==> src/rtl/mmm_ctrl.sv <==
// Word-serial Montgomery multiplier controller: sequences one external PE
//   through N*E beats and produces Z = X*Y*2^-N mod M.
// Latency: start accepted at edge k -> done in the cycle after edge k+N*E+3.
//   An even modulus aborts with done in the cycle after edge k+2.
// Backpressure: none; start is only sampled in IDLE and is dropped otherwise.
//
// Ports:
//   clk, rst                 clock, synchronous active-high reset
//   start, x_in, y_in, m_in  request and operands (captured on acceptance)
//   busy, done, err, z_out   status, completion pulse, even-M flag, result
//   pe_enable .. pe_S1_old   beat strobe and per-beat operands to the PE
//   pe_S0_new, pe_cout       registered PE results (valid one cycle after a beat)
module mmm_ctrl #(
    parameter int N = 6,
    parameter int W = 3,
    parameter int E = (N + W) / W
) (
    input  logic         clk,
    input  logic         rst,
    input  logic         start,
    input  logic [N-1:0] x_in,
    input  logic [N-1:0] y_in,
    input  logic [N-1:0] m_in,
    output logic         busy,
    output logic         done,
    output logic         err,
    output logic [N-1:0] z_out,
    output logic         pe_enable,
    output logic         pe_xi,
    output logic         pe_c,
    output logic [W-1:0] pe_Yj,
    output logic [W-1:0] pe_Mj,
    output logic [1:0]   pe_cin,
    output logic [W-1:0] pe_S0_old,
    output logic [W-1:0] pe_S1_old,
    input  logic [W-1:0] pe_S0_new,
    input  logic [1:0]   pe_cout
);

    localparam int EW = E * W;
    localparam int IW = $clog2(N);
    localparam int JW = $clog2(E);

    typedef enum logic [2:0] {
        S_IDLE,
        S_LOAD,
        S_RUN,
        S_DRAIN,
        S_FINAL,
        S_DONE
    } state_t;

    state_t         state_q, state_d;

    logic [N-1:0]   x_q;
    logic [W-1:0]   y_w_q [E];
    logic [W-1:0]   m_w_q [E];
    logic [W-1:0]   s_q   [E];
    logic [IW-1:0]  i_q;
    logic [JW-1:0]  j_q;
    logic           c_q;
    logic           err_q;
    logic [N-1:0]   z_q;
    logic           wb_vld_q;
    logic [JW-1:0]  wb_idx_q;

    logic           accept;
    logic           j_first;
    logic           j_last;
    logic           i_last;
    logic [JW-1:0]  j_nxt;
    logic [W-1:0]   s_cur;
    logic [W-1:0]   s_nxt;
    logic [W-1:0]   s_w0;
    logic           c_new;
    logic [EW-1:0]  y_ext;
    logic [EW-1:0]  m_ext;
    logic [EW-1:0]  r_cat;
    logic [EW-1:0]  m_cat;
    logic [EW-1:0]  r_fin;

    assign accept  = (state_q == S_IDLE) && start;
    assign j_first = (j_q == '0);
    assign j_last  = (j_q == JW'(E - 1));
    assign i_last  = (i_q == IW'(N - 1));
    // Saturate so the neighbour index never leaves the word array.
    assign j_nxt   = j_last ? j_q : j_q + JW'(1);

    assign y_ext = {{(EW - N){1'b0}}, y_in};
    assign m_ext = {{(EW - N){1'b0}}, m_in};

    // Partial-sum reads. A word written back this very cycle is forwarded
    // from the PE so a read never sees the stale copy; with E=2 the beat
    // at j=0 reads S[1] in the same cycle its writeback lands.
    always_comb begin
        s_cur = s_q[j_q];
        if (wb_vld_q && (wb_idx_q == j_q)) begin
            s_cur = pe_S0_new;
        end
        s_nxt = s_q[j_nxt];
        if (wb_vld_q && (wb_idx_q == j_nxt)) begin
            s_nxt = pe_S0_new;
        end
        if (j_last) begin
            s_nxt = '0;
        end
        s_w0 = s_q[0];
        if (wb_vld_q && (wb_idx_q == '0)) begin
            s_w0 = pe_S0_new;
        end
    end

    // Quotient bit: chooses whether M is added so the running sum is even.
    assign c_new = s_w0[0] ^ (x_q[i_q] & y_w_q[0][0]);

    // Final reduction of the E-word sum into [0, M).
    always_comb begin
        r_cat = '0;
        m_cat = '0;
        for (int k = 0; k < E; k++) begin
            r_cat[k*W +: W] = s_q[k];
            m_cat[k*W +: W] = m_w_q[k];
        end
        r_fin = (r_cat >= m_cat) ? (r_cat - m_cat) : r_cat;
    end

    // Next state and PE beat outputs.
    always_comb begin
        state_d   = state_q;
        pe_enable = 1'b0;
        pe_xi     = 1'b0;
        pe_c      = 1'b0;
        pe_Yj     = '0;
        pe_Mj     = '0;
        pe_cin    = 2'b00;
        pe_S0_old = '0;
        pe_S1_old = '0;
        case (state_q)
            S_IDLE: begin
                if (start) begin
                    state_d = S_LOAD;
                end
            end
            S_LOAD: begin
                // An even modulus has no inverse of 2; skip straight to the
                // result stage, which reports zero with err.
                state_d = m_w_q[0][0] ? S_RUN : S_FINAL;
            end
            S_RUN: begin
                pe_enable = 1'b1;
                pe_xi     = x_q[i_q];
                pe_c      = j_first ? c_new : c_q;
                pe_Yj     = y_w_q[j_q];
                pe_Mj     = m_w_q[j_q];
                pe_cin    = j_first ? 2'b00 : pe_cout;
                pe_S0_old = s_cur;
                pe_S1_old = s_nxt;
                if (i_last && j_last) begin
                    state_d = S_DRAIN;
                end
            end
            S_DRAIN: state_d = S_FINAL;
            S_FINAL: state_d = S_DONE;
            S_DONE:  state_d = S_IDLE;
            default: state_d = S_IDLE;
        endcase
    end

    always_ff @(posedge clk) begin
        if (rst) begin
            state_q  <= S_IDLE;
            x_q      <= '0;
            i_q      <= '0;
            j_q      <= '0;
            c_q      <= 1'b0;
            err_q    <= 1'b0;
            z_q      <= '0;
            wb_vld_q <= 1'b0;
            wb_idx_q <= '0;
            for (int k = 0; k < E; k++) begin
                y_w_q[k] <= '0;
                m_w_q[k] <= '0;
                s_q[k]   <= '0;
            end
        end else begin
            state_q  <= state_d;
            // Each beat's PE result arrives one cycle later; remember where
            // it goes.
            wb_vld_q <= (state_q == S_RUN);
            wb_idx_q <= j_q;

            if (accept) begin
                x_q   <= x_in;
                i_q   <= '0;
                j_q   <= '0;
                err_q <= 1'b0;
                for (int k = 0; k < E; k++) begin
                    y_w_q[k] <= y_ext[k*W +: W];
                    m_w_q[k] <= m_ext[k*W +: W];
                    s_q[k]   <= '0;
                end
            end else if (wb_vld_q) begin
                s_q[wb_idx_q] <= pe_S0_new;
            end

            if (state_q == S_LOAD) begin
                err_q <= ~m_w_q[0][0];
            end

            if (state_q == S_RUN) begin
                if (j_first) begin
                    c_q <= c_new;
                end
                if (j_last) begin
                    j_q <= '0;
                    i_q <= i_q + IW'(1);
                end else begin
                    j_q <= j_q + JW'(1);
                end
            end

            if (state_q == S_FINAL) begin
                z_q <= err_q ? '0 : N'(r_fin);
            end
        end
    end

    assign busy  = (state_q == S_LOAD) || (state_q == S_RUN) ||
                   (state_q == S_DRAIN) || (state_q == S_FINAL);
    assign done  = (state_q == S_DONE);
    assign err   = done && err_q;
    assign z_out = z_q;

endmodule
==> config.mk <==
export PLATFORM = ihp-sg13g2
export DESIGN_NAME = mmm_ctrl
export DESIGN_NICKNAME = d
export VERILOG_FILES = /design/src/rtl/mmm_ctrl.sv
export SDC_FILE = /design/constraint.sdc
export NUM_CORES = 1
export LEC_CHECK = 0
export BUFFER_PORTS_ARGS = -buffer_cell sg13g2_buf_1
export CORE_MARGIN = 20
export CORE_UTILIZATION = 35
export DETAILED_ROUTE_END_ITERATION = 10
export GPL_TIMING_DRIVEN = 0
export PLACE_DENSITY = 0.65
export SKIP_LAST_GASP = 1
export SYNTH_ARGS = -nofsm -noshare
export SYNTH_HDL_FRONTEND = slang
export SYNTH_SLANG_ARGS = --single-unit
==> constraint.sdc <==
create_clock -name clk -period 1.43 [get_ports clk]
set_input_delay 0.286 -clock clk [delete_from_list [all_inputs] [get_ports clk]]
set_output_delay 0.286 -clock clk [all_outputs]
set_load 0.02 [all_outputs]
Word-level counts from Yosys, hierarchy flattened
Memories as Yosys holds them, arrays and structs flattened. A register that Yosys moved wholly into a read port is not among the register bits.
Index checks and enable logic that the tools add are counted.
{"block": "word_totals", "out_inout_bits": 26, "elab_cells": 114, "reg_bits": 25, "ram_bits": 27, "n_memories": 3}
{"memory": "m_w_q", "words": 3, "word_bits": 3, "read_ports": 4, "rd_clocked_by_memory_dff": 1, "write_ports": 3, "line_no": "57", "rtl": "logic [W-1:0] m_w_q [E];"}
{"memory": "s_q", "words": 3, "word_bits": 3, "read_ports": 5, "rd_clocked_by_memory_dff": 1, "write_ports": 3, "line_no": "58", "rtl": "logic [W-1:0] s_q [E];"}
{"memory": "y_w_q", "words": 3, "word_bits": 3, "read_ports": 2, "rd_clocked_by_memory_dff": 1, "write_ports": 3, "line_no": "56", "rtl": "logic [W-1:0] y_w_q [E];"}
{"block": "op_classes", "magnitude_cmp": 2, "n_mux": 58, "add_sub_neg": 3, "reduce_logical": 16, "n_bitwise": 12, "n_eq_ne": 11}
{"op": "3-bit two-way mux", "count": 23}
{"op": "2-bit two-way mux", "count": 13}
{"op": "1-bit two-way mux", "count": 18}
{"op": "3-bit case mux with 5 select lines", "count": 1}
{"op": "6-bit two-way mux", "count": 2}
{"op": "3-bit == test, second input constant", "count": 3}
{"op": "9-bit >= comparator", "count": 1}
{"op": "1-bit bitwise OR", "count": 9}
{"op": "3-bit by 2-bit == test with 1-bit output, second input constant", "count": 2}
{"op": "1-bit logical AND", "count": 6}
{"op": "6-bit subtractor", "count": 1}
{"op": "2-bit == test", "count": 2}
{"op": "2-bit logical NOT", "count": 2}
{"op": "3-bit by 4-bit less-than comparator with 1-bit output, second input constant", "count": 1}
{"op": "2-bit != test, second input constant", "count": 2}
{"op": "2-bit nonzero test", "count": 2}
{"op": "3-bit by 1-bit adder with 3-bit output, second input constant", "count": 1}
{"op": "1-bit binary-select mux with 3-bit select", "count": 1}
{"op": "3-bit by 1-bit == test with 1-bit output, second input constant", "count": 1}
{"op": "3-bit logical NOT", "count": 1}
{"op": "1-bit logical OR", "count": 3}
{"op": "3-bit OR reduction", "count": 1}
{"op": "2-bit by 1-bit adder with 2-bit output, second input constant", "count": 1}
{"op": "2-bit == test, second input constant", "count": 1}
{"op": "other kinds (4)", "count": 4}

Longest topological paths before layout
Gate-level depths: netlist of the first run.
{"block": "logic_depth", "word_depth": 7, "depth_mapped": 9, "ltp_nobuf": 8}

Least setup slack after synthesis of the first run
OpenSTA, ideal clock, no wires.
{"block": "synth_timing", "kind": "reg2out", "from": "reg j_q[0]", "to": "out pe_S1_old[0]", "setup_slack_ns": 0.088, "t_arrival_ns": 1.056, "t_required_ns": 1.144, "path_buffers": 1, "stages_incl_launch_ff": 8, "cell_sequence": "dfrbpq_1 > buf_1 > nor2_1 > nand2_1 > o21ai_1 > nand2_1 > mux2_1 > nor2b_1"}
{"block": "synth_between", "elab_chain_cells": 7}
{"item": "start, declared", "line_no": "60", "rtl": "logic [JW-1:0] j_q;"}
{"item": "start signal, assigned", "line_no": "218", "rtl": "j_q <= j_q + JW'(1);"}
{"item": "parallel branches: the longest is 5 deep, another holds memory 3 x 3 bit"}
{"item": "3-bit two-way mux (*)", "line_no": "104", "rtl": "if (j_last) begin"}
{"item": "3-bit two-way mux (*)", "line_no": "138", "rtl": "case (state_q)"}
{"item": "end, declared", "line_no": "35", "rtl": "output logic [W-1:0] pe_S1_old,"}
Mark *: on every way between the ends.

Worst setup path after layout of the first run
Ends and elaborated chain as after synthesis.

==> impl_metrics.yaml, run 1 <==
outcome:
  status: "complete, but fails checks"
  failed_checks: "negative setup slack"
worst_setup_path:
  reg2reg_slack_ps: 80
  timing.rr.start: "m_w_q[0][0]$_SDFFCE_PN0P_"
  critPathLaunchType: "flip-flop"
  critPathKind: "flip-flop to primary output"
  critPathCaptureType: "primary output"
  timing.critical_path.slowest_stage_cell: "sg13g2_dfrbpq_2"
  critPathMaxStageDelay_ps: 210
  path_cells: "buf_8 > xor2_1 > a21oi_2 > o21ai_1 > nand2_2 > mux2_1 > nor2b_2 > buf_8"
  critical_path_arrival_ps: 1290
  worstPathRequired_ps: 1140
  startpoint: "j_q[0]$_SDFFE_PP0P_"
  path_common_cell: "sg13g2_buf_8"
  crit_path_max_fanout: 6
die:
  placementRows: 32
  num_io_pins: 52
  floorplan.tapcells: 0
  design.die.area_mm2: 0.0278
  floorplan.die.width_um: 167
  core_footprint_mm2: 0.0153
  die_height_um: 167
  floorplan.initialDensity_pct: 36.8
pwr:
  p_int_uw: 2410
  combinationalPowerShare_pct: 12.7
  p_total_uw: 2970
  clkPwrFrac_pct: 19.2
  sw_frac_of_total_pct: 19.0
  p_seq_share_pct: 68.1
  net-switching-power_uw: 566
  leakagePower_uw: 0.524
  power_per_standard_cell_area_mw_per_mm2: 407
  vdd_ir_drop_max_uv: 6610
cells_and_area:
  post-route-cell-area_mm2: 0.00730
  final_nets: 549
  final_layout_size_suffix_gt1_share_pct: 16.7
  antennaDiodeCount: 0
  post_layout_nonfiller_instances: 526
  mostFrequentLayoutCell: "sg13g2_buf_1"
  leading_cell_types_in_the_layout_fill_and_taps_excluded: "79 x sg13g2_buf_1, 61 x sg13g2_nand2_1, 51 x sg13g2_tiehi, 41 x sg13g2_a21oi_1, 36 x sg13g2_dfrbpq_1"
  flow.area_growth_from_synthesis_pct: 30.1
drt:
  avgViaCountPerCell: 5.61
  first_pass_iters: 5
  total_number_of_vias: 2953
  antenna_violating_nets_post_route: 0
  route.detailed.wl_per_inst_um: 24.2
  detail_route.iter0.violations: 144
  detail_route.wirelength_mm: 12.8
  drc_violations_left: 0
yosys:
  yosysUniqueCellTypes: 31
  biggest_area_consumer_among_synthesized_cells: "sg13g2_dfrbpq_1"
  synth_seq_area_share_pct: 44.5
  synthTopCellsByArea: "sg13g2_dfrbpq_1 45%, sg13g2_nand2_1 8.0%, sg13g2_mux2_1 7.4%"
  netlist.area_leader.share_pct: 44.5
  gate_count_post_synth: 369
  synth_area_mm2: 0.00561
  synth_seq_cells: 51
  total_of_warnings_raised_by_yosys: 3
  syn_area_per_cell_um2: 15.2
placement:
  dp_worst_setup_slack_ps: -337
  number_of_instances_in_the_placed_design: 486
  numPortBuffers: 50
  placer_congestion: 0.519
  post_dp_cell_area_mm2: 0.00646
  hpwl_mm: 9.57
timing:
  final_critical_path_setup_slack_ps: -150
  fanout_violations: 0
  post-route-period-util_pct: 110
  relSlewSlack_pct: 88.0
  maxSlewViolCount: 0
  worstMarginPinSlew_ps: 302
  timing.hold.ws_ps: 206
  report.final.hold_viol_count: 0
  setup_violations: 8
  layout_min_cycle_time_ps: 1580
  rsz0062_at_grt: "true"
  fmax_achieved_mhz: 633
  fin_worst_skew_ps: 6.46
clocking:
  hold_fix_buffers_cts: 0
  clock-root-buffer: "sg13g2_buf_4"
  clock_tree.buffer_depth: 2
  tritoncts_clock_tree: "done"
  cts_inserted_buffers: 9
  clock_sinks: 51
  cts_htree_levels: 3
  clk-insertion-delay-late_ps: 240
  clkSlewWorstSetupHoldPaths_ps: 50
global_route:
  grt_antenna_before_repair: 0
  grt_pass1_wl_mm: 19.7
  grt_usage_pct: 6.18
  grt_pass1_vias: 2984
  overflow: 0
  maximum_number_of_pins_on_one_net_before_global_route_repair: 9
flow_run:
  max-cap-violations: 0
min_path:
  hold_path.class: "primary input to flip-flop"
  worst_hold_startpoint: "m_in[0]"
==> layer usage <==
layer / track usage, % / vias to the layer above / wire [µm]
Metal1: - / 1547 / -
Metal3: 9.81 / 78 / 5590
Metal4: 0 / 0 / 377
Metal5: 0 / - / 0
Metal2: 15.5 / 1328 / 6780
==> registers in the layout (all words and copies together), names as in the netlist, named ones only <==
signal / cells
i_q: 3
c_q: 1
wb_vld_q: 1
s_q: 12
x_q: 6
m_w_q: 6
j_q: 2
state_q: 3
y_w_q: 6
z_out: 6
wb_idx_q: 2
err_q: 1
==> worst max-delay path: cells and delay by family, from the launching register on <==
kind,cells,cell delay (ps)
AO/OA/AOI/OAI,2,180
multiplexers,1,160
AND/OR/NAND/NOR,2,230
XOR/XNOR,1,110
flip-flops,1,210
buffers and inverters,2,160
==> kinds of logic (layout without fill, tap and decap cells) <==
logic type                Yosys count  count (layout)  share of synthesized area, %
and+or+nand+nor                   177             177                          26.8
AOI/OAI and AO/OA                  66              66                          11.2
DFF                                51              51                          44.5
buffers and inverters              36             143                          4.33
muxes                              27              27                          10.2
xor gates and xnor gates           11              11                          2.85
other                               1              51                         0.129
==> power groups by stage <==
stage / Combinational [µW] / Sequential [µW] / Clock [µW]
finish: 377 / 2030 / 571
global route: 416 / 2030 / 638
CTS: 354 / 2020 / 580
detailed placement: 333 / 2050 / 0
global placement: 309 / 2050 / 0
floorplan: 238 / 2040 / 0
==> worst paths after layout <==
| kind | end | cells after the start |
|---|---|---|
| worst max register to register | z_out[2]$_SDFFE_PP0P_ | 8 |
| worst min register to register | y_w_q[1][2]$_SDFFCE_PN0P_ | 2 |
| worst min-delay path | m_w_q[0][0]$_SDFFCE_PN0P_ | 3 |
| worst max-delay path | pe_S1_old[0] | 8 |
==> repair_timing <==
action                     4_1_cts  5_1_grt
setup endpoints to repair       25       24
pin swaps                       12       12
gates resized for setup         66       24
setup buffers                   22       10
==> area by class of cell <==
type                    count  area [µm²]
plain buffers              15         165
fillers                   959        7970
tie cells                  51         370
clock buffers               9         131
repair buffers             99        1010
multi-input cells         281        2970
clock inverters             5        27.2
flip-flops and latches     51        2530
inverters                  15        98.0
==> synth_stat cells, drive strengths merged <==
cell	number
nand2	62
dfrbpq	51
a21oi	42
nor2b	27
mux2	23
buf	21
nor2	21
and2	18
inv	15
nor3	15
o21ai	14
nand3	13
nand2b	10
xnor2	10
a22oi	5
mux4	4
nand4	4
a221oi	3
a21o	2
nand3b	2
and3	1
and4	1
nor4	1
or2	1
or3	1
tiehi	1
xor2	1
==> through the flow <==
stage / setup TNS [ps] / utilization, %
floorplan: 0 / -
global placement: -976 / 41.5
detailed placement: -2480 / 42.3
CTS: -1090 / 46.2
global route: -1840 / 47.8
finish: -864 / 47.8
No activity file was read; power rests on OpenSTA's default activity.
==> inputs of run 2 (changes only) <==
Settings changed: RECOVER_POWER set to 25.
==> run 2 against run 1 <==
  * Global-route usage unchanged
  * Flip-flop and latch count unchanged
  * Critical endpoint unchanged
  * Die area unchanged
  * First-iteration DRC count unchanged
  * The run still ends with negative setup slack unresolved
  * Final cell count unchanged
  * Wire length unchanged
  * Clock-buffer cell count unchanged
  * Clock power about the same
==> impl_metrics.yaml, run 2 (synthesized netlist as in run 1, its figures left out) <==
die:
  num_io_pins: 52
  core_footprint_mm2: 0.0153
  design.die.area_mm2: 0.0278
  placementRows: 32
  floorplan.tapcells: 0
  floorplan.initialDensity_pct: 36.8
  floorplan.die.width_um: 167
  die_height_um: 167
clocking:
  tritoncts_clock_tree: "done"
  cts_inserted_buffers: 9
  clock_sinks: 51
  clkSlewWorstSetupHoldPaths_ps: 50
  clock_tree.buffer_depth: 2
  clock-root-buffer: "sg13g2_buf_4"
  hold_fix_buffers_cts: 0
  cts_htree_levels: 3
  clk-insertion-delay-late_ps: 240
timing:
  report.final.hold_viol_count: 0
  maxSlewViolCount: 0
  final_critical_path_setup_slack_ps: -150
  fin_worst_skew_ps: 6.46
  rsz0062_at_grt: "true"
  setup_violations: 12
  fanout_violations: 0
  layout_min_cycle_time_ps: 1580
  relSlewSlack_pct: 88.0
  worstMarginPinSlew_ps: 302
  setup_tns_ps: -929
  fmax_achieved_mhz: 633
  timing.hold.ws_ps: 206
  post-route-period-util_pct: 110
cells_and_area:
  post_layout_nonfiller_instances: 526
  largest_register_ff_count: 12
  top_register: "s_q"
  flow.area_growth_from_synthesis_pct: 30.0
  leading_cell_types_in_the_layout_fill_and_taps_excluded: "79 x sg13g2_buf_1, 61 x sg13g2_nand2_1, 51 x sg13g2_tiehi, 41 x sg13g2_a21oi_1, 37 x sg13g2_dfrbpq_1"
  antennaDiodeCount: 0
  final_layout_size_suffix_gt1_share_pct: 16.3
  mostFrequentLayoutCell: "sg13g2_buf_1"
  fin_util_pct: 47.8
  final_nets: 549
worst_setup_path:
  crit_path_max_fanout: 6
  critPathKind: "flip-flop to primary output"
  critPathMaxStageDelay_ps: 210
  path_cells: "buf_8 > xor2_1 > a21oi_2 > o21ai_1 > nand2_2 > mux2_1 > nor2b_2 > buf_8"
  path_depth: 8
  number_of_cells_on_the_worst_reg_to_reg_path: 8
  timing.rr.start: "m_w_q[0][0]$_SDFFCE_PN0P_"
  critPathLaunchType: "flip-flop"
  worstPathRequired_ps: 1140
  timing.critical_path.slowest_stage_cell: "sg13g2_dfrbpq_2"
  reg2reg_slack_ps: 80
  path_common_cell: "sg13g2_buf_8"
  r2r_end: "z_out[2]$_SDFFE_PP0P_"
  critPathBufInv: 2
  timing.critical_path.max_delay_family: "simple AND/OR/NAND/NOR gates"
  critical_path_arrival_ps: 1290
  critPathCaptureType: "primary output"
min_path:
  worstHoldEndpoint: "m_w_q[0][0]$_SDFFCE_PN0P_"
  worst_hold_startpoint: "m_in[0]"
  hold_path.class: "primary input to flip-flop"
  timing.hold.worst_path_depth: 3
placement:
  hpwl_mm: 9.57
  number_of_instances_in_the_placed_design: 486
  dp_worst_setup_slack_ps: -337
  numPortBuffers: 50
  placer_congestion: 0.519
pwr:
  vdd_ir_drop_max_uv: 6600
  power_per_standard_cell_area_mw_per_mm2: 407
  leakagePower_uw: 0.524
drt:
  detail_route.iter0.violations: 144
  detail_route.wirelength_mm: 12.8
  first_pass_iters: 5
  route.detailed.wl_per_inst_um: 24.2
  total_number_of_vias: 2953
  avgViaCountPerCell: 5.61
  antenna_violating_nets_post_route: 0
  drc_violations_left: 0
global_route:
  maximum_number_of_pins_on_one_net_before_global_route_repair: 9
  grt_pass1_vias: 2984
  grt_antenna_before_repair: 0
  overflow: 0
  grt_pass1_wl_mm: 19.7
  grt_usage_pct: 6.18
flow_run:
  max-cap-violations: 0
outcome:
  status: "complete, but fails checks"
  failed_checks: "negative setup slack"
==> run 2: cell types whose count changed in the layout (fill, tap and decap cells not counted) <==
cell	delta
sg13g2_or3_2	-1
sg13g2_or3_1	+1
sg13g2_dfrbpq_2	-1
sg13g2_dfrbpq_1	+1
==> run 2: per-layer routing <==
layer / vias up / track usage, % / share of wire, % / wire length [µm]
Metal5: - / 0 / 0 / 0
Metal4: 0 / 0 / 3.0 / 377
Metal3: 78 / 9.81 / 44 / 5590
Metal2: 1328 / 15.5 / 53 / 6780
Metal1: 1547 / - / - / -
==> run 2: where the power goes <==
group / total (µW) / switching, µW / internal, µW
Combinational: 376 / 208 / 168
Sequential: 2030 / 30.9 / 1990
Clock: 571 / 327 / 243
Total: 2970 / 566 / 2410
==> run 2: timing repair <==
action                                  CTS  global route
endpoints found under the setup margin   25            24
setup buffers                            22            10
gates resized for setup                  66            24
pin swaps                                12            12
==> run 2: how the worst max path moves through the flow <==
| stage | slack (ps) | startpoint | endpoint |
|---|---|---|---|
| after CTS | -150 | j_q[0]$_SDFFE_PP0P_ | pe_S1_old[0] |
| final | -150 | j_q[0]$_SDFFE_PP0P_ | pe_S1_old[0] |
| after detailed placement | -340 | state_q[1]$_SDFFE_PP0P_ | pe_S1_old[0] |
| after floorplan | 90 | j_q[0]$_SDFFE_PP0P_ | pe_S1_old[0] |
| after global routing | -260 | j_q[0]$_SDFFE_PP0P_ | pe_S1_old[0] |
| after global placement | -190 | state_q[1]$_SDFFE_PP0P_ | pe_S1_old[2] |
==> run 2: cell type report <==
cell class              instances  area [µm²]
plain buffers                  15         165
clock inverters                 5        27.2
fillers                       960        7970
multi-input cells             281        2970
inverters                      15        98.0
flip-flops and latches         51        2520
repair buffers                 99        1010
tie cells                      51         370
clock buffers                   9         131
==> run 2: through the flow <==
stage,power (µW),cell area (µm²)
after floorplan,2280,5970
after global placement,2360,6340
after detailed placement,2380,6460
after CTS,2960,7060
after global routing,3080,7300
final,2970,7300
==> run 2: worst min-delay path, stage by stage <==
cell            delay, ps
sg13g2_buf_1           50
sg13g2_nand2_1         30
sg13g2_a21oi_1         50
